File: config.mk
export PLATFORM = ihp-sg13g2
export DESIGN_NAME = execute_iter_flat
export DESIGN_NICKNAME = d
export VERILOG_FILES = /design/src/rtl/exe_pkg.sv /design/src/rtl/execute_iter_if.sv /design/src/rtl/exe_iter_core.sv /design/src/rtl/execute_iter.sv /design/src/flat_wrapper.sv
export SDC_FILE = /design/constraint.sdc
export NUM_CORES = 2
export LEC_CHECK = 0
export BUFFER_PORTS_ARGS = -buffer_cell sg13g2_buf_4
export CORE_MARGIN = 22
export CORE_UTILIZATION = 58
export CTS_CLUSTER_SIZE = 7
export DETAILED_ROUTE_END_ITERATION = 16
export PLACE_DENSITY = 0.74
export SLEW_MARGIN = 15
export SYNTH_ARGS = -nofsm -noshare
export SYNTH_HDL_FRONTEND = slang
export SYNTH_SLANG_ARGS = --single-unit
File: constraint.sdc
create_clock -name clk -period 5.7 [get_ports clk]
set_input_delay 1.14 -clock clk [delete_from_list [all_inputs] [get_ports clk]]
set_output_delay 1.14 -clock clk [all_outputs]
set_load 0.01 [all_outputs]
File: src/rtl/exe_pkg.sv
`default_nettype none
// +----------------------------------------------------------------------+
// | exe_pkg : shared opcodes, flag indices and helpers for execute_iter  |
// | Rev 1.0                                                              |
// +----------------------------------------------------------------------+
package exe_pkg;

  typedef enum logic [3:0] {
    OP_ADD  = 4'd0,
    OP_ADC  = 4'd1,
    OP_SUB  = 4'd2,
    OP_SBB  = 4'd3,
    OP_CMP  = 4'd4,
    OP_AND  = 4'd5,
    OP_OR   = 4'd6,
    OP_XOR  = 4'd7,
    OP_TEST = 4'd8,
    OP_NOT  = 4'd9,
    OP_MUL  = 4'd10,
    OP_IMUL = 4'd11,
    OP_DIV  = 4'd12,
    OP_IDIV = 4'd13
  } exe_op_t;

  typedef enum logic [1:0] {
    S_IDLE = 2'd0,
    S_BUSY = 2'd1,
    S_DONE = 2'd2
  } exe_state_t;

  // Bit positions inside the {CF,PF,ZF,SF,OF} status vector
  localparam int STATUS_CF = 4;
  localparam int STATUS_PF = 3;
  localparam int STATUS_ZF = 2;
  localparam int STATUS_SF = 1;
  localparam int STATUS_OF = 0;

  localparam logic [1:0] OPSIZE_8  = 2'd0;
  localparam logic [1:0] OPSIZE_16 = 2'd1;
  localparam logic [1:0] OPSIZE_32 = 2'd2;

  function automatic logic is_iterative(exe_op_t op);
    return (op == OP_MUL) || (op == OP_IMUL) || (op == OP_DIV) || (op == OP_IDIV);
  endfunction

  function automatic logic [5:0] eff_width(logic [1:0] opsize, int unsigned width);
    logic [5:0] ew;
    case (opsize)
      OPSIZE_8:  ew = 6'd8;
      OPSIZE_16: ew = 6'd16;
      OPSIZE_32: ew = 6'd32;
      default:   ew = 6'd32;
    endcase
    if (width < 32'(ew)) ew = 6'(width);
    return ew;
  endfunction

  function automatic logic [4:0] pack_flags(logic cf, logic pf, logic zf, logic sf, logic of);
    logic [4:0] f;
    f            = '0;
    f[STATUS_CF] = cf;
    f[STATUS_PF] = pf;
    f[STATUS_ZF] = zf;
    f[STATUS_SF] = sf;
    f[STATUS_OF] = of;
    return f;
  endfunction

endpackage
`default_nettype wire

File: src/rtl/execute_iter_if.sv
`default_nettype none
// +----------------------------------------------------------------------+
// | execute_iter_if : command/result handshake bundle for execute_iter   |
// | Rev 1.0                                                              |
// +----------------------------------------------------------------------+
interface execute_iter_if
  import exe_pkg::*;
#(
  parameter int WIDTH = 32
);
  logic             in_valid;
  logic             in_ready;
  exe_op_t          op;
  logic [1:0]       opsize;
  logic [WIDTH-1:0] opnd0;
  logic [WIDTH-1:0] opnd1;
  logic [WIDTH-1:0] opnd_hi;
  logic [4:0]       status_in;
  logic             out_valid;
  logic             out_ready;
  logic [WIDTH-1:0] result_lo;
  logic [WIDTH-1:0] result_hi;
  logic [4:0]       status_out;
  logic             wr_en;
  logic             div_err;

  modport master (
    output in_valid, op, opsize, opnd0, opnd1, opnd_hi, status_in, out_ready,
    input  in_ready, out_valid, result_lo, result_hi, status_out, wr_en, div_err
  );

  modport slave (
    input  in_valid, op, opsize, opnd0, opnd1, opnd_hi, status_in, out_ready,
    output in_ready, out_valid, result_lo, result_hi, status_out, wr_en, div_err
  );
endinterface
`default_nettype wire

File: src/rtl/exe_iter_core.sv
`default_nettype none
// +----------------------------------------------------------------------+
// | exe_iter_core : shared shift-add multiply / restoring divide datapath|
// | Rev 1.0                                                              |
// +----------------------------------------------------------------------+
module exe_iter_core #(
  parameter int WIDTH = 32
) (
  input  wire logic             clk,
  input  wire logic             rst,
  input  wire logic             i_start,
  input  wire logic             i_step,
  input  wire logic             i_div,
  input  wire logic [5:0]       i_ew,
  input  wire logic [WIDTH-1:0] i_d,
  input  wire logic [WIDTH-1:0] i_lo,
  input  wire logic [WIDTH-1:0] i_hi,
  output logic                  o_last,
  output logic [WIDTH-1:0]      o_lo_nxt,
  output logic [WIDTH-1:0]      o_hi_nxt
);
  localparam logic [WIDTH-1:0] c_one = WIDTH'(1);

  logic [WIDTH-1:0] r_d, r_lo, r_hi, r_msb;
  logic [5:0]       r_cnt;
  logic             r_div;

  logic [WIDTH-1:0] w_mask;
  logic [WIDTH:0]   w_sum, w_shl;
  logic [WIDTH-1:0] w_mul_lo, w_mul_hi, w_div_lo, w_div_hi, w_dif;
  logic             w_ge;

  assign w_mask = (r_msb << 1) - c_one;

  // Multiply: product bits enter at bit ew-1 so the low half stays aligned at any width
  assign w_sum    = {1'b0, r_hi} + (r_lo[0] ? {1'b0, r_d} : '0);
  assign w_mul_hi = w_sum[WIDTH:1];
  assign w_mul_lo = (r_lo >> 1) | (w_sum[0] ? r_msb : '0);

  assign w_shl    = {r_hi, |(r_lo & r_msb)};
  assign w_ge     = (w_shl >= {1'b0, r_d});
  assign w_dif    = WIDTH'(w_shl - {1'b0, r_d});
  assign w_div_hi = w_ge ? w_dif : w_shl[WIDTH-1:0];
  assign w_div_lo = ((r_lo << 1) & w_mask) | {{(WIDTH-1){1'b0}}, w_ge};

  assign o_lo_nxt = r_div ? w_div_lo : w_mul_lo;
  assign o_hi_nxt = r_div ? w_div_hi : w_mul_hi;
  assign o_last   = (r_cnt == 6'd1);

  always_ff @(posedge clk or posedge rst) begin
    if (rst) begin
      r_d   <= '0;
      r_lo  <= '0;
      r_hi  <= '0;
      r_msb <= '0;
      r_cnt <= '0;
      r_div <= 1'b0;
    end else if (i_start) begin
      r_d   <= i_d;
      r_lo  <= i_lo;
      r_hi  <= i_hi;
      r_msb <= c_one << (i_ew - 6'd1);
      r_cnt <= i_ew;
      r_div <= i_div;
    end else if (i_step) begin
      r_lo  <= o_lo_nxt;
      r_hi  <= o_hi_nxt;
      r_cnt <= r_cnt - 6'd1;
    end
  end

endmodule
`default_nettype wire

File: src/rtl/execute_iter.sv
`default_nettype none
// +----------------------------------------------------------------------+
// | execute_iter : multi-cycle ALU/MUL/DIV execute stage with x86 flags  |
// | Rev 1.0                                                              |
// +----------------------------------------------------------------------+
module execute_iter
  import exe_pkg::*;
#(
  parameter int WIDTH = 32
) (
  input wire logic clk,
  input wire logic rst,
  execute_iter_if.slave exe
);
  localparam logic [WIDTH-1:0] c_one = WIDTH'(1);

  exe_state_t r_state, w_state_nxt;

  logic             w_accept, w_iter, w_signed, w_is_div, w_dvz, w_start, w_last;
  logic [5:0]       w_ew;
  logic [WIDTH-1:0] w_mask, w_msb, w_a, w_b, w_h;
  logic [WIDTH:0]   w_cbit, w_add, w_sub;
  logic             w_sa, w_sb, w_sh, w_carry_in;

  assign w_accept   = exe.in_valid && (r_state == S_IDLE);
  assign w_ew       = eff_width(exe.opsize, WIDTH);
  assign w_mask     = {WIDTH{1'b1}} >> (6'(WIDTH) - w_ew);
  assign w_msb      = c_one << (w_ew - 6'd1);
  assign w_cbit     = {w_msb, 1'b0};
  assign w_a        = exe.opnd0 & w_mask;
  assign w_b        = exe.opnd1 & w_mask;
  assign w_h        = exe.opnd_hi & w_mask;
  assign w_sa       = |(w_a & w_msb);
  assign w_sb       = |(w_b & w_msb);
  assign w_sh       = |(w_h & w_msb);
  assign w_iter     = is_iterative(exe.op);
  assign w_signed   = (exe.op == OP_IMUL) || (exe.op == OP_IDIV);
  assign w_is_div   = (exe.op == OP_DIV) || (exe.op == OP_IDIV);
  assign w_dvz      = w_is_div && (w_b == '0);
  assign w_start    = w_accept && w_iter && !w_dvz;
  assign w_carry_in = exe.status_in[STATUS_CF] && ((exe.op == OP_ADC) || (exe.op == OP_SBB));

  // Carry/borrow out of bit ew-1 lands on bit ew of these widened results
  assign w_add = {1'b0, w_a} + {1'b0, w_b} + (WIDTH+1)'(w_carry_in);
  assign w_sub = {1'b0, w_a} - {1'b0, w_b} - (WIDTH+1)'(w_carry_in);

  logic [WIDTH-1:0] w_alu_res;
  logic             w_alu_cf, w_alu_of;
  logic [4:0]       w_alu_st;

  always_comb begin
    w_alu_res = '0;
    w_alu_cf  = 1'b0;
    w_alu_of  = 1'b0;
    case (exe.op)
      OP_ADD, OP_ADC: begin
        w_alu_res = w_add[WIDTH-1:0] & w_mask;
        w_alu_cf  = |(w_add & w_cbit);
        w_alu_of  = (w_sa == w_sb) && ((|(w_alu_res & w_msb)) != w_sa);
      end
      OP_SUB, OP_SBB, OP_CMP: begin
        w_alu_res = w_sub[WIDTH-1:0] & w_mask;
        w_alu_cf  = |(w_sub & w_cbit);
        w_alu_of  = (w_sa != w_sb) && ((|(w_alu_res & w_msb)) != w_sa);
      end
      OP_AND, OP_TEST: w_alu_res = w_a & w_b;
      OP_OR:           w_alu_res = w_a | w_b;
      OP_XOR:          w_alu_res = w_a ^ w_b;
      OP_NOT:          w_alu_res = ~w_a & w_mask;
      default:         ;
    endcase
    w_alu_st = (exe.op == OP_NOT) ? exe.status_in :
               pack_flags(w_alu_cf, ~^w_alu_res[7:0], (w_alu_res == '0),
                          |(w_alu_res & w_msb), w_alu_of);
  end

  // Signed operations iterate on magnitudes; the signs are kept for the last step
  logic [WIDTH-1:0] w_a_mag, w_b_mag, w_lo_mag, w_hi_mag;
  logic [WIDTH-1:0] w_core_d, w_core_lo, w_core_hi, w_nxt_lo, w_nxt_hi;

  assign w_a_mag   = (w_signed && w_sa) ? ((-w_a) & w_mask) : w_a;
  assign w_b_mag   = (w_signed && w_sb) ? ((-w_b) & w_mask) : w_b;
  assign w_lo_mag  = (w_signed && w_sh) ? ((-w_a) & w_mask) : w_a;
  assign w_hi_mag  = (w_signed && w_sh) ? ((~w_h + WIDTH'(w_a == '0)) & w_mask) : w_h;
  assign w_core_d  = w_is_div ? w_b_mag  : w_a_mag;
  assign w_core_lo = w_is_div ? w_lo_mag : w_b_mag;
  assign w_core_hi = w_is_div ? w_hi_mag : '0;

  exe_iter_core #(
    .WIDTH (WIDTH)
  ) u_core (
    .clk      (clk),
    .rst      (rst),
    .i_start  (w_start),
    .i_step   (r_state == S_BUSY),
    .i_div    (w_is_div),
    .i_ew     (w_ew),
    .i_d      (w_core_d),
    .i_lo     (w_core_lo),
    .i_hi     (w_core_hi),
    .o_last   (w_last),
    .o_lo_nxt (w_nxt_lo),
    .o_hi_nxt (w_nxt_hi)
  );

  exe_op_t          r_op;
  logic [WIDTH-1:0] r_mask, r_msb;
  logic             r_neg_q, r_neg_r, r_ovf;
  logic [4:0]       r_stat_in;

  always_ff @(posedge clk or posedge rst) begin
    if (rst) begin
      r_op      <= OP_ADD;
      r_mask    <= '0;
      r_msb     <= '0;
      r_neg_q   <= 1'b0;
      r_neg_r   <= 1'b0;
      r_ovf     <= 1'b0;
      r_stat_in <= '0;
    end else if (w_accept) begin
      r_op      <= exe.op;
      r_mask    <= w_mask;
      r_msb     <= w_msb;
      r_neg_q   <= w_signed && (w_is_div ? (w_sh ^ w_sb) : (w_sa ^ w_sb));
      r_neg_r   <= w_signed && w_sh;
      r_ovf     <= (w_hi_mag >= w_b_mag);
      r_stat_in <= exe.status_in;
    end
  end

  logic [WIDTH-1:0] w_c_lo, w_c_hi, w_fin_lo, w_fin_hi, w_hi_ext;
  logic             w_fin_ovf, w_fin_wr, w_fin_de;
  logic [4:0]       w_fin_st;

  assign w_c_lo = w_nxt_lo & r_mask;
  assign w_c_hi = w_nxt_hi & r_mask;

  always_comb begin
    w_fin_lo  = '0;
    w_fin_hi  = '0;
    w_hi_ext  = '0;
    w_fin_ovf = 1'b0;
    w_fin_wr  = 1'b1;
    w_fin_de  = 1'b0;
    w_fin_st  = r_stat_in;
    if ((r_op == OP_MUL) || (r_op == OP_IMUL)) begin
      w_fin_lo  = r_neg_q ? ((-w_c_lo) & r_mask) : w_c_lo;
      w_fin_hi  = r_neg_q ? ((~w_c_hi + WIDTH'(w_c_lo == '0)) & r_mask) : w_c_hi;
      w_hi_ext  = (|(w_fin_lo & r_msb)) ? r_mask : '0;
      w_fin_ovf = (r_op == OP_IMUL) ? (w_fin_hi != w_hi_ext) : (w_fin_hi != '0);
      w_fin_st  = pack_flags(w_fin_ovf, ~^w_fin_lo[7:0], (w_fin_lo == '0),
                             |(w_fin_lo & r_msb), w_fin_ovf);
    end else if (r_ovf || ((r_op == OP_IDIV) &&
                           (r_neg_q ? (w_c_lo > r_msb) : (|(w_c_lo & r_msb))))) begin
      // A negative quotient may reach -2^(ew-1); a positive one must stay below it
      w_fin_wr = 1'b0;
      w_fin_de = 1'b1;
    end else begin
      w_fin_lo = r_neg_q ? ((-w_c_lo) & r_mask) : w_c_lo;
      w_fin_hi = r_neg_r ? ((-w_c_hi) & r_mask) : w_c_hi;
    end
  end

  logic [WIDTH-1:0] r_res_lo, r_res_hi;
  logic [4:0]       r_status;
  logic             r_wr_en, r_div_err;

  always_ff @(posedge clk or posedge rst) begin
    if (rst) begin
      r_res_lo  <= '0;
      r_res_hi  <= '0;
      r_status  <= '0;
      r_wr_en   <= 1'b0;
      r_div_err <= 1'b0;
    end else if (w_accept && w_dvz) begin
      r_res_lo  <= '0;
      r_res_hi  <= '0;
      r_status  <= exe.status_in;
      r_wr_en   <= 1'b0;
      r_div_err <= 1'b1;
    end else if (w_accept && !w_iter) begin
      r_res_lo  <= w_alu_res;
      r_res_hi  <= '0;
      r_status  <= w_alu_st;
      r_wr_en   <= (exe.op != OP_CMP) && (exe.op != OP_TEST);
      r_div_err <= 1'b0;
    end else if ((r_state == S_BUSY) && w_last) begin
      r_res_lo  <= w_fin_lo;
      r_res_hi  <= w_fin_hi;
      r_status  <= w_fin_st;
      r_wr_en   <= w_fin_wr;
      r_div_err <= w_fin_de;
    end
  end

  always_ff @(posedge clk or posedge rst) begin
    if (rst) r_state <= S_IDLE;
    else     r_state <= w_state_nxt;
  end

  always_comb begin
    w_state_nxt = r_state;
    case (r_state)
      S_IDLE:  if (w_accept) w_state_nxt = w_start ? S_BUSY : S_DONE;
      S_BUSY:  if (w_last) w_state_nxt = S_DONE;
      S_DONE:  if (exe.out_ready) w_state_nxt = S_IDLE;
      default: w_state_nxt = S_IDLE;
    endcase
  end

  assign exe.in_ready   = (r_state == S_IDLE);
  assign exe.out_valid  = (r_state == S_DONE);
  assign exe.result_lo  = r_res_lo;
  assign exe.result_hi  = r_res_hi;
  assign exe.status_out = r_status;
  assign exe.wr_en      = r_wr_en;
  assign exe.div_err    = r_div_err;

endmodule
`default_nettype wire

File: src/flat_wrapper.sv
// flat-port wrapper written by rule: the top's interface ports become plain ports
module execute_iter_flat import exe_pkg::*;
#(
  parameter int WIDTH = 32
)
  (clk, rst, exe_in_valid, exe_op, exe_opsize, exe_opnd0, exe_opnd1, exe_opnd_hi, exe_status_in, exe_out_ready, exe_in_ready, exe_out_valid, exe_result_lo, exe_result_hi, exe_status_out, exe_wr_en, exe_div_err);
  execute_iter_if #(.WIDTH(WIDTH)) exe_i ();
  input wire logic clk;
  input wire logic rst;
  input wire logic [$bits(exe_i.in_valid)-1:0] exe_in_valid;
  input wire logic [$bits(exe_i.op)-1:0] exe_op;
  input wire logic [$bits(exe_i.opsize)-1:0] exe_opsize;
  input wire logic [$bits(exe_i.opnd0)-1:0] exe_opnd0;
  input wire logic [$bits(exe_i.opnd1)-1:0] exe_opnd1;
  input wire logic [$bits(exe_i.opnd_hi)-1:0] exe_opnd_hi;
  input wire logic [$bits(exe_i.status_in)-1:0] exe_status_in;
  input wire logic [$bits(exe_i.out_ready)-1:0] exe_out_ready;
  output wire logic [$bits(exe_i.in_ready)-1:0] exe_in_ready;
  output wire logic [$bits(exe_i.out_valid)-1:0] exe_out_valid;
  output wire logic [$bits(exe_i.result_lo)-1:0] exe_result_lo;
  output wire logic [$bits(exe_i.result_hi)-1:0] exe_result_hi;
  output wire logic [$bits(exe_i.status_out)-1:0] exe_status_out;
  output wire logic [$bits(exe_i.wr_en)-1:0] exe_wr_en;
  output wire logic [$bits(exe_i.div_err)-1:0] exe_div_err;
  assign exe_i.in_valid = exe_in_valid;
  assign exe_i.op = exe_op;
  assign exe_i.opsize = exe_opsize;
  assign exe_i.opnd0 = exe_opnd0;
  assign exe_i.opnd1 = exe_opnd1;
  assign exe_i.opnd_hi = exe_opnd_hi;
  assign exe_i.status_in = exe_status_in;
  assign exe_i.out_ready = exe_out_ready;
  assign exe_in_ready = exe_i.in_ready;
  assign exe_out_valid = exe_i.out_valid;
  assign exe_result_lo = exe_i.result_lo;
  assign exe_result_hi = exe_i.result_hi;
  assign exe_status_out = exe_i.status_out;
  assign exe_wr_en = exe_i.wr_en;
  assign exe_div_err = exe_i.div_err;
  execute_iter #(.WIDTH(WIDTH)) u_core (.clk(clk), .rst(rst), .exe(exe_i));
endmodule
File: ihp-sg13g2_excerpts/config.mk
# Some lines of ihp-sg13g2/config.mk
# The design's config.mk overrides what is set with ?=.
export DONT_USE_CELLS += \
sg13g2_lgcp_1 \
sg13g2_sighold \
sg13g2_slgcp_1 \
sg13g2_dfrbp_2
export CORE_MARGIN ?= 17.5
export PLACE_DENSITY ?= 0.65
export MIN_ROUTING_LAYER    ?= Metal2
export MAX_ROUTING_LAYER    ?= Metal5
File: ihp-sg13g2_excerpts/tech.lef
# Some lines of ihp-sg13g2/lef/sg13g2_tech.lef
LAYER Metal1
  TYPE ROUTING ;
  DIRECTION HORIZONTAL ;
  PITCH 0.42 ;
  WIDTH 0.16 ;
END Metal1
LAYER Metal2
  TYPE ROUTING ;
  DIRECTION VERTICAL ;
  PITCH 0.48 ;
  WIDTH 0.20 ;
END Metal2
LAYER Metal3
  TYPE ROUTING ;
  DIRECTION HORIZONTAL ;
  PITCH 0.42 ;
  WIDTH 0.20 ;
END Metal3
LAYER Metal4
  TYPE ROUTING ;
  DIRECTION VERTICAL ;
  PITCH 0.48 ;
  WIDTH 0.20 ;
END Metal4
LAYER Metal5
  TYPE ROUTING ;
  DIRECTION HORIZONTAL ;
  PITCH 0.42 ;
  WIDTH 0.20 ;
END Metal5
# Some lines of ihp-sg13g2/lef/sg13g2_stdcell.lef
SITE CoreSite
  CLASS CORE ;
  SIZE 0.48 BY 3.78 ;
END CoreSite
File: ihp-sg13g2_excerpts/setRC.tcl
# Some lines of ihp-sg13g2/setRC.tcl
# kohm/um and pF/um, for estimates until the routed wires are extracted.
set_layer_rc -layer Metal2 -resistance 2.53519E-03 -capacitance 1.69121E-04
set_layer_rc -layer Metal3 -resistance 1.54329E-03 -capacitance 1.82832E-04
set_layer_rc -layer Metal4 -resistance 6.31424E-04 -capacitance 1.66454E-04
set_layer_rc -layer Metal5 -resistance 6.84051E-04 -capacitance 8.57431E-05
set_wire_rc -signal -resistance 2.07259E-03 -capacitance 1.73072E-04
set_wire_rc -clock -resistance 2.48603E-03 -capacitance 1.44812E-04
File: ihp-sg13g2_excerpts/cells.lib
/* An excerpt, not the whole library; the values are those that the flow read. It holds, for a
   selection of cell families, the type with the most total area after synthesis. It also covers
   part of the worst setup path after synthesis. Some of that path's arcs have their delay table, in
   full. Of an arc's conditions, only those that set its delay on the path are kept. Further tables
   are examples, with their first few index points only. Other cells, attributes and tables are
   omitted. */
/* ihp-sg13g2/lib/sg13g2_stdcell_typ_1p20V_25C.lib */
library (sg13g2_stdcell_typ_1p20V_25C) {
  delay_model : table_lookup;
  capacitive_load_unit (1,pf);
  leakage_power_unit : "1pW";
  time_unit : "1ns";
  voltage_unit : "1V";
  nom_temperature : 25;
  nom_voltage : 1.2;
  operating_conditions (sg13g2_stdcell_typ_1p20V_25C) {
    process : 1;
    temperature : 25;
    voltage : 1.2;
  }
  lu_table_template (TIMING_DELAY_7x7ds1) {
    variable_1 : input_net_transition;
    variable_2 : total_output_net_capacitance;
  }
  power_lut_template (passive_POWER_7x1ds1) {
    variable_1 : input_transition_time;
  }
  cell (sg13g2_a221oi_1) {
    area : 14.5152;
    pin (Y) {
      direction : "output";
      function : "!((A1*A2)+(B1*B2)+C1)";
      max_capacitance : 0.3;
      timing () {
        related_pin : "B1";
        timing_sense : negative_unate;
        timing_type : combinational;
        when : "(A1 * !A2 * B2 * !C1)";
        cell_fall (TIMING_DELAY_7x7ds1) {
          index_1 ("0.0186, 0.0966, 0.174, 0.3294, 0.6408, 1.263, 2.5074");
          index_2 ("0.001, 0.0234, 0.039, 0.0648, 0.108, 0.18, 0.3");
          values ( \
            "0.0456987, 0.140543, 0.204977, 0.311165, 0.488858, 0.783945, 1.27583", \
            "0.0772352, 0.182867, 0.247744, 0.354006, 0.531577, 0.826971, 1.31864", \
            "0.0973099, 0.22022, 0.288454, 0.39594, 0.573366, 0.868583, 1.36089", \
            "0.125271, 0.279726, 0.35872, 0.474954, 0.656384, 0.951571, 1.4426", \
            "0.164035, 0.369101, 0.468489, 0.607673, 0.810948, 1.11896, 1.61198", \
            "0.214233, 0.495308, 0.626451, 0.807252, 1.05676, 1.41303, 1.94152", \
            "0.276867, 0.662791, 0.844992, 1.08689, 1.41815, 1.86809, 2.49803" \
          );
        }
      }
    }
    pin (A1) {
      direction : "input";
      capacitance : 0.00296655;
    }
    pin (A2) {
      direction : "input";
      capacitance : 0.00300247;
    }
    pin (B1) {
      direction : "input";
      capacitance : 0.00292453;
    }
    pin (B2) {
      direction : "input";
      capacitance : 0.00302059;
    }
    pin (C1) {
      direction : "input";
      capacitance : 0.0028559;
    }
  }
  cell (sg13g2_buf_1) {
    area : 7.2576;
    pin (X) {
      direction : "output";
      function : "A";
      max_capacitance : 0.3;
      timing () {
        related_pin : "A";
        timing_sense : positive_unate;
        timing_type : combinational;
        cell_fall (TIMING_DELAY_7x7ds1) {
          index_1 ("0.0186, 0.0966, 0.174, 0.3294, 0.6408, 1.263, 2.5074");
          index_2 ("0.001, 0.0234, 0.039, 0.0648, 0.108, 0.18, 0.3");
          values ( \
            "0.0526983, 0.107891, 0.142774, 0.200168, 0.296146, 0.455843, 0.722237", \
            "0.0854813, 0.142136, 0.177085, 0.234525, 0.330515, 0.491617, 0.756459", \
            "0.105421, 0.163464, 0.198522, 0.256115, 0.352066, 0.511884, 0.778005", \
            "0.132725, 0.194589, 0.229552, 0.287209, 0.383192, 0.54323, 0.809102", \
            "0.16867, 0.237272, 0.27227, 0.32979, 0.425438, 0.585066, 0.851331", \
            "0.212305, 0.292907, 0.329177, 0.387075, 0.482603, 0.641712, 0.908017", \
            "0.262584, 0.362418, 0.402889, 0.463657, 0.559591, 0.719389, 0.985341" \
          );
        }
      }
    }
    pin (A) {
      direction : "input";
      capacitance : 0.00226339;
    }
  }
  cell (sg13g2_dfrbpq_1) {
    area : 48.9888;
    cell_leakage_power : 510.516;
    pin (Q) {
      direction : "output";
      function : "IQ";
      max_capacitance : 0.3;
    }
    pin (CLK) {
      direction : "input";
      capacitance : 0.00276968;
      internal_power () {
        rise_power (passive_POWER_7x1ds1) {
          index_1 ("0.0186, 0.0966");
          values ( \
            "0.0110468, 0.0106605" \
          );
        }
      }
    }
    pin (D) {
      direction : "input";
      capacitance : 0.00141962;
    }
    pin (RESET_B) {
      direction : "input";
      capacitance : 0.00508666;
    }
    ff (IQ,IQN) {
      clear : "RESET_B'";
      clocked_on : "CLK";
      next_state : "D";
    }
  }
  cell (sg13g2_nand2_1) {
    area : 7.2576;
    cell_leakage_power : 81.2456;
    pin (Y) {
      direction : "output";
      function : "!(A*B)";
      max_capacitance : 0.3;
    }
    pin (A) {
      direction : "input";
      capacitance : 0.00288593;
    }
    pin (B) {
      direction : "input";
      capacitance : 0.00297812;
    }
  }
  cell (sg13g2_o21ai_1) {
    area : 9.072;
    cell_leakage_power : 126.64;
    pin (Y) {
      direction : "output";
      function : "!((A1+A2)*B1)";
      max_capacitance : 0.3;
    }
    pin (A1) {
      direction : "input";
      capacitance : 0.00337155;
    }
    pin (A2) {
      direction : "input";
      capacitance : 0.0033406;
    }
    pin (B1) {
      direction : "input";
      capacitance : 0.00320963;
    }
  }
  cell (sg13g2_or3_1) {
    area : 12.7008;
    pin (X) {
      direction : "output";
      function : "(A+B+C)";
      max_capacitance : 0.3;
      timing () {
        related_pin : "C";
        timing_sense : positive_unate;
        timing_type : combinational;
        cell_rise (TIMING_DELAY_7x7ds1) {
          index_1 ("0.0186, 0.0966, 0.174, 0.3294, 0.6408, 1.263, 2.5074");
          index_2 ("0.001, 0.0234, 0.039, 0.0648, 0.108, 0.18, 0.3");
          values ( \
            "0.0563994, 0.122522, 0.165827, 0.23746, 0.356866, 0.555543, 0.886858", \
            "0.0926472, 0.159668, 0.203109, 0.274635, 0.393988, 0.593737, 0.924488", \
            "0.11542, 0.183625, 0.2273, 0.298759, 0.418055, 0.617061, 0.948263", \
            "0.147481, 0.219189, 0.262248, 0.333426, 0.452762, 0.651883, 0.982768", \
            "0.191863, 0.271665, 0.314704, 0.385793, 0.504485, 0.702911, 1.03452", \
            "0.24877, 0.34367, 0.387653, 0.458886, 0.576995, 0.775897, 1.10679", \
            "0.318569, 0.438842, 0.487525, 0.560107, 0.680719, 0.877619, 1.20917" \
          );
        }
      }
    }
    pin (A) {
      direction : "input";
      capacitance : 0.00259423;
    }
    pin (B) {
      direction : "input";
      capacitance : 0.00252763;
    }
    pin (C) {
      direction : "input";
      capacitance : 0.00240308;
    }
  }
}
The excerpt's cells in the synthesized netlist:

Instances and area
* dfrbpq_1: number 196, area 9601.8 sq um
* o21ai_1: number 580, area 5261.8 sq um
* nand2_1: number 564, area 4093.3 sq um
* buf_1: number 535, area 3882.8 sq um
* a221oi_1: number 167, area 2424.0 sq um
* or3_1: number 35, area 444.5 sq um
* types not in the excerpt (33): number 2931, area 29929.2 sq um
* total: number 5008, area 55637.5 sq um

Slew, load and delay along the worst setup path after synthesis:

OpenSTA, ideal clock, no wires.

* path kind: input port to flip-flop
* arrival at the input port: 1.1400 ns

Arcs
* buf_1: timing arc A->X, transitions fall->fall, input slew 0.0000 ns, output load 0.0117 pF, arc delay 0.0711 ns, arrival at the output 1.2111 ns
* nand3b_1: timing arc A_N->Y, transitions fall->fall, input slew 0.0452 ns, output load 0.0022 pF, arc delay 0.0945 ns, arrival at the output 1.3056 ns
* buf_1: timing arc A->X, transitions fall->fall, input slew 0.0490 ns, output load 0.0142 pF, arc delay 0.0984 ns, arrival at the output 1.4040 ns
* nor3_1: timing arc B->Y, transitions fall->rise, input slew 0.0535 ns, output load 0.0086 pF, arc delay 0.1505 ns, arrival at the output 1.5545 ns
* or3_1: timing arc C->X, transitions rise->rise, input slew 0.1481 ns, output load 0.0023 pF, arc delay 0.1117 ns, arrival at the output 1.6662 ns
* buf_1: timing arc A->X, transitions rise->rise, input slew 0.0259 ns, output load 0.0116 pF, arc delay 0.0838 ns, arrival at the output 1.7501 ns
* and3_1: timing arc B->X, transitions rise->rise, input slew 0.0570 ns, output load 0.0059 pF, arc delay 0.1307 ns, arrival at the output 1.8808 ns
* o21ai_1: timing arc A2->Y, transitions rise->fall, input slew 0.0451 ns, output load 0.0022 pF, arc delay 0.0526 ns, arrival at the output 1.9334 ns
* buf_1: timing arc A->X, transitions fall->fall, input slew 0.0358 ns, output load 0.0118 pF, arc delay 0.0867 ns, arrival at the output 2.0201 ns
* nand3_1: timing arc B->Y, transitions fall->rise, input slew 0.0463 ns, output load 0.0023 pF, arc delay 0.0433 ns, arrival at the output 2.0634 ns
* buf_1: timing arc A->X, transitions rise->rise, input slew 0.0357 ns, output load 0.0178 pF, arc delay 0.1063 ns, arrival at the output 2.1698 ns
* a21o_1: timing arc A1->X, transitions rise->rise, input slew 0.0817 ns, output load 0.0023 pF, arc delay 0.1139 ns, arrival at the output 2.2836 ns
* [6 not listed]
* a21o_1: timing arc A2->X, transitions rise->rise, input slew 0.0482 ns, output load 0.0027 pF, arc delay 0.1026 ns, arrival at the output 2.9890 ns
* buf_2: timing arc A->X, transitions rise->rise, input slew 0.0285 ns, output load 0.0146 pF, arc delay 0.0817 ns, arrival at the output 3.0707 ns
* a221oi_1: timing arc B1->Y, transitions rise->fall, input slew 0.0417 ns, output load 0.0030 pF, arc delay 0.0639 ns, arrival at the output 3.1346 ns
* nor4_1: timing arc A->Y, transitions fall->rise, input slew 0.0732 ns, output load 0.0066 pF, arc delay 0.2007 ns, arrival at the output 3.3352 ns
* a21oi_1: timing arc A2->Y, transitions rise->fall, input slew 0.1746 ns, output load 0.0025 pF, arc delay 0.0992 ns, arrival at the output 3.4345 ns
* or2_1: timing arc A->X, transitions fall->fall, input slew 0.0577 ns, output load 0.0031 pF, arc delay 0.1136 ns, arrival at the output 3.5481 ns
* o21ai_1: timing arc B1->Y, transitions fall->rise, input slew 0.0288 ns, output load 0.0052 pF, arc delay 0.0444 ns, arrival at the output 3.5925 ns
* xor2_1: timing arc B->X, transitions rise->fall, input slew 0.0927 ns, output load 0.0030 pF, arc delay 0.0763 ns, arrival at the output 3.6688 ns
* a221oi_1: timing arc A2->Y, transitions fall->rise, input slew 0.0533 ns, output load 0.0030 pF, arc delay 0.1499 ns, arrival at the output 3.8187 ns
* nor2_1: timing arc B->Y, transitions rise->fall, input slew 0.1106 ns, output load 0.0058 pF, arc delay 0.0626 ns, arrival at the output 3.8813 ns
* a22oi_1: timing arc B2->Y, transitions fall->rise, input slew 0.0496 ns, output load 0.0026 pF, arc delay 0.0696 ns, arrival at the output 3.9508 ns
* and2_1: timing arc B->X, transitions rise->rise, input slew 0.0674 ns, output load 0.0014 pF, arc delay 0.0915 ns, arrival at the output 4.0423 ns

* arrival: 4.0423 ns
* data required time: 5.5837 ns
* slack: 1.5414 ns

==> load_flow_metrics.sql <==
INSERT INTO impl_metrics (metric_group, metric, value, unit) VALUES
('status', 'result_of_the_run', 'finished with violations', ''),
('status', 'failed_checks', 'max-fanout violations', ''),
('power_and_ir_drop', 'power-per-cell-area', '220', 'nW/µm²'),
('floorplanning', 'floorplan_die_area', '125000', 'µm²'),
('finish', 'number_of_antenna_diodes', '0', ''),
('power_and_ir_drop', 'total_power_of_the_final_layout', '12.7', 'mW'),
('critical_path', 'critPathRequiredTime', '5.85', 'ns'),
('synth', 'syn_area_per_cell', '11.1', 'µm²'),
('power_and_ir_drop', 'p_comb_share', '62.3', '%'),
('synth', 'synth.lib_cells_used.distinct', '39', ''),
('placed_design', 'finalWeightedCongestion', '0.590', ''),
('floorplanning', 'placeableCoreArea', '94800', 'µm²'),
('cts', 'cts_made_buffers', '49', ''),
('floorplanning', 'die_height', '354', 'µm'),
('timing', 'max_fanout_violation_count', '1', ''),
('floorplanning', 'tapcell.inserted', '0', ''),
('critical_path', 'critical_path_capture_point_type', 'register', ''),
('critical_path', 'critPathMaxFanout', '8', ''),
('detailed_routing', 'ant_nets', '0', ''),
('critical_path', 'criticalPathCategory', 'register to register', ''),
('detailed_routing', 'finalWirelength', '165', 'mm'),
('finish', 'finish.cell_count_without_fillers', '5011', ''),
('global_route', 'antenna_found_initial', '0', ''),
('finish', 'fraction_of_layout_cells_with_a_size_suffix_above_1', '5.27', '%'),
('timing', 'slew_violations', '0', ''),
('timing', 'finalWorstPathRequiredPeriod', '5.28', 'ns'),
('synth', 'synthCells', '5008', ''),
('cts', 'worst_skew_pair.late_latency', '0.30', 'ns'),
('detailed_routing', 'via_count', '37200', ''),
('power_and_ir_drop', 'power.share.clock', '13.9', '%'),
('finish', 'final_design_area_no_fill', '57700', 'µm²'),
('cts', 'clock_tree.buffer_depth', '3', ''),
('power_and_ir_drop', 'total_leakage_power', '2560', 'nW'),
('placed_design', 'pre_cts_ws', '0.666', 'ns'),
('power_and_ir_drop', 'power_frac_seq', '23.8', '%'),
('detailed_routing', 'drc_errors', '0', ''),
('placed_design', 'dp.final_hpwl', '138', 'mm'),
('synth', 'post_synth_instance_area', '55600', 'µm²'),
('placed_design', 'numPlacedInstances', '4958', ''),
('cts', 'clk_root_buffer_cell', 'sg13g2_buf_16', ''),
('critical_path', 'critical_path_start_type', 'register', ''),
('cts', 'cts_setup_buffers', '0', ''),
('global_route', 'grt_first_pass_wirelength', '245', 'mm'),
('timing', 'timing.final.hold_violations', '0', ''),
('floorplanning', 'die_width', '354', 'µm'),
('cts', 'clock_tree.htree_level_count', '5', ''),
('floorplanning', 'initial_core_util', '58.7', '%'),
('synth', 'ys_warn_count', '1', ''),
('global_route', 'gr-total-overflow', '0', ''),
('timing', 'setup_viol', '0', ''),
('global_route', 'number_of_global_route_vias_before_repair', '34200', ''),
('worst_hold_path', 'whs_path_depth', '2', ''),
('power_and_ir_drop', 'cellInternalPower', '6.67', 'mW'),
('cts', 'post_cts.resized_instances', '0', ''),
('cts', 'cts_num_sinks', '196', ''),
('timing', 'max_freq', '189', 'MHz'),
('power_and_ir_drop', 'netSwitchingPower', '6.06', 'mW'),
('critical_path', 'r2r_cells', '24', ''),
('timing', 'grt_setup_unrepaired', 'false', ''),
('cts', 'worst_setup_hold_path_clk_slew', '0.02', 'ns'),
('cts', 'tritoncts', 'done', ''),
('placed_design', 'place.port_buffers', '183', ''),
('timing', 'min_hold_slack', '0.281', 'ns'),
('placed_design', 'place_area', '55500', 'µm²'),
('finish', 'final_core_util', '60.9', '%'),
('floorplanning', 'rows', '81', ''),
('cts', 'holdBufCountCts', '0', ''),
('run', 'cap_viol_max_count', '0', ''),
('global_route', 'grt_max_degree', '17', ''),
('synth', 'synth.yosys.seq_area_share', '17.3', '%'),
('timing', 'setup-tns-final', '0', 'ns');
[cells in the final DEF (no fill, tap or decap), drive strengths merged]
cell / n
and3: 40
nand4: 74
nand3: 166
o21ai: 580
or2: 76
a21o: 95
inv: 183
buf: 714
a22oi: 221
nor2: 477
xnor2: 261
a21oi: 346
mux2: 47
and4: 25
xor2: 93
nor3: 184
or4: 25
nand2: 566
and2: 118
nor2b: 82
a221oi: 167
nand3b: 28
or3: 35
nor4: 66
nand2b: 146
dfrbpq: 196
[metal layers]
metal | share of wire, % | wire (µm) | track usage [%] | vias up
Metal5 | 0.34 | 554 | 0.0782 | -
Metal4 | 13 | 20800 | 2.40 | 55
Metal3 | 44 | 73200 | 26.2 | 2498
Metal2 | 43 | 70300 | 39.1 | 17400
Metal1 | - | - | - | 17300
[flip-flops by register name (all words and copies together), names as in the netlist, 2 cells and up]
| signal | count |
|---|---|
| u_core.u_core.r_cnt | 6 |
| u_core.r_stat_in | 5 |
| u_core.exe.result_hi | 32 |
| u_core.r_mask | 2 |
| u_core.r_op | 4 |
| u_core.u_core.r_d | 32 |
| u_core.exe.result_lo | 32 |
| u_core.u_core.r_hi | 32 |
| u_core.r_state | 2 |
| u_core.exe.status_out | 5 |
| u_core.u_core.r_msb | 3 |
| u_core.u_core.r_lo | 32 |
| u_core.r_msb | 3 |
[worst paths after layout]
kind                                          start                       end  slack (ns)
hold reg to reg            u_core.exe.result_hi[10]  u_core.exe.result_hi[10]        0.28
setup reg to reg              u_core.u_core.r_d[16]  u_core.exe.status_out[4]        0.42
setup / recovery              u_core.u_core.r_d[16]  u_core.exe.status_out[4]        0.42
min in group asynchronous                       rst   u_core.exe.result_hi[6]        1.20
max in group asynchronous                       rst     u_core.u_core.r_d[16]        3.36
hold / removal             u_core.exe.result_hi[10]  u_core.exe.result_hi[10]        0.28
[cells by family (layout without fill, tap and decap cells)]
logic type	count (synthesis)	in the layout	synth area share, %
xor+xnor	354	354	9.24
mux	47	47	1.53
flops	196	196	17.3
buf+inv	894	897	13.1
simple gates	2108	2108	32.9
compound gates	1409	1409	26.0
[area by class of cell]
type,count,area [µm²]
fillers,5518,37100
repair buffers,665,6150
clock inverters,4,21.8
clock buffers,49,2220
inverters,179,982
multi-input cells,3918,38700
flip-flops and latches,196,9600
[power by group through the flow]
stage	logic, mW	clock network, mW	registers, mW
6_report	7.92	1.77	3.03
5_1_grt	8.54	1.82	3.07
4_1_cts	7.69	1.76	3.01
3_5_place_dp	7.63	0	3.02
3_3_place_gp	7.56	0	3.01
2_1_floorplan	6.20	0	2.81
[synth_stat cells, types with 2 or more instances]
master | number | area (µm²)
sg13g2_o21ai_1 | 580 | 5260
sg13g2_nand2_1 | 564 | 4090
sg13g2_buf_1 | 535 | 3880
sg13g2_nor2_1 | 472 | 3430
sg13g2_a21oi_1 | 340 | 3080
sg13g2_xnor2_1 | 261 | 3790
sg13g2_a22oi_1 | 221 | 2400
sg13g2_dfrbpq_1 | 196 | 9600
sg13g2_nor3_1 | 183 | 1660
sg13g2_inv_1 | 175 | 953
sg13g2_a221oi_1 | 167 | 2420
sg13g2_nand3_1 | 166 | 1510
sg13g2_nand2b_1 | 145 | 1320
sg13g2_and2_1 | 118 | 1070
sg13g2_a21o_1 | 94 | 1190
sg13g2_buf_2 | 93 | 844
sg13g2_xor2_1 | 93 | 1350
sg13g2_nor2b_1 | 82 | 744
sg13g2_or2_1 | 76 | 689
sg13g2_nand4_1 | 74 | 806
sg13g2_buf_4 | 60 | 871
sg13g2_nor4_1 | 56 | 610
sg13g2_mux2_1 | 47 | 853
sg13g2_and3_1 | 38 | 483
sg13g2_or3_1 | 35 | 445
sg13g2_nand3b_1 | 28 | 356
sg13g2_and4_1 | 25 | 363
sg13g2_or4_1 | 25 | 363
sg13g2_buf_8 | 23 | 543
sg13g2_nor4_2 | 10 | 218
sg13g2_a21oi_2 | 6 | 87.1
sg13g2_nor2_2 | 5 | 54.4
sg13g2_buf_16 | 4 | 181
sg13g2_inv_2 | 4 | 29.0
sg13g2_and3_2 | 2 | 25.4
sg13g2_nand2_2 | 2 | 21.8
[critical path, cell delays in order, from the launching register on]
cell             delay, ns
sg13g2_dfrbpq_1       0.24
sg13g2_buf_1          0.19
sg13g2_nand2b_1       0.12
sg13g2_a21oi_1        0.13
sg13g2_a21o_1         0.16
sg13g2_o21ai_1        0.21
sg13g2_nand3_1        0.35
sg13g2_a22oi_1        0.45
sg13g2_a21oi_1        0.23
sg13g2_buf_1          0.19
sg13g2_o21ai_1        0.14
sg13g2_xor2_1         0.20
sg13g2_and4_1         0.24
sg13g2_a21o_1         0.20
sg13g2_buf_1          0.22
sg13g2_and4_1         0.21
sg13g2_o21ai_1        0.08
sg13g2_a221oi_1       0.18
sg13g2_nand4_1        0.15
sg13g2_a221oi_1       0.21
sg13g2_o21ai_1        0.12
sg13g2_nor4_2         0.16
sg13g2_a21oi_1        0.10
sg13g2_a221oi_1       0.48
sg13g2_a21oi_1        0.17
Note: power is estimated with default switching activity, not from simulation.
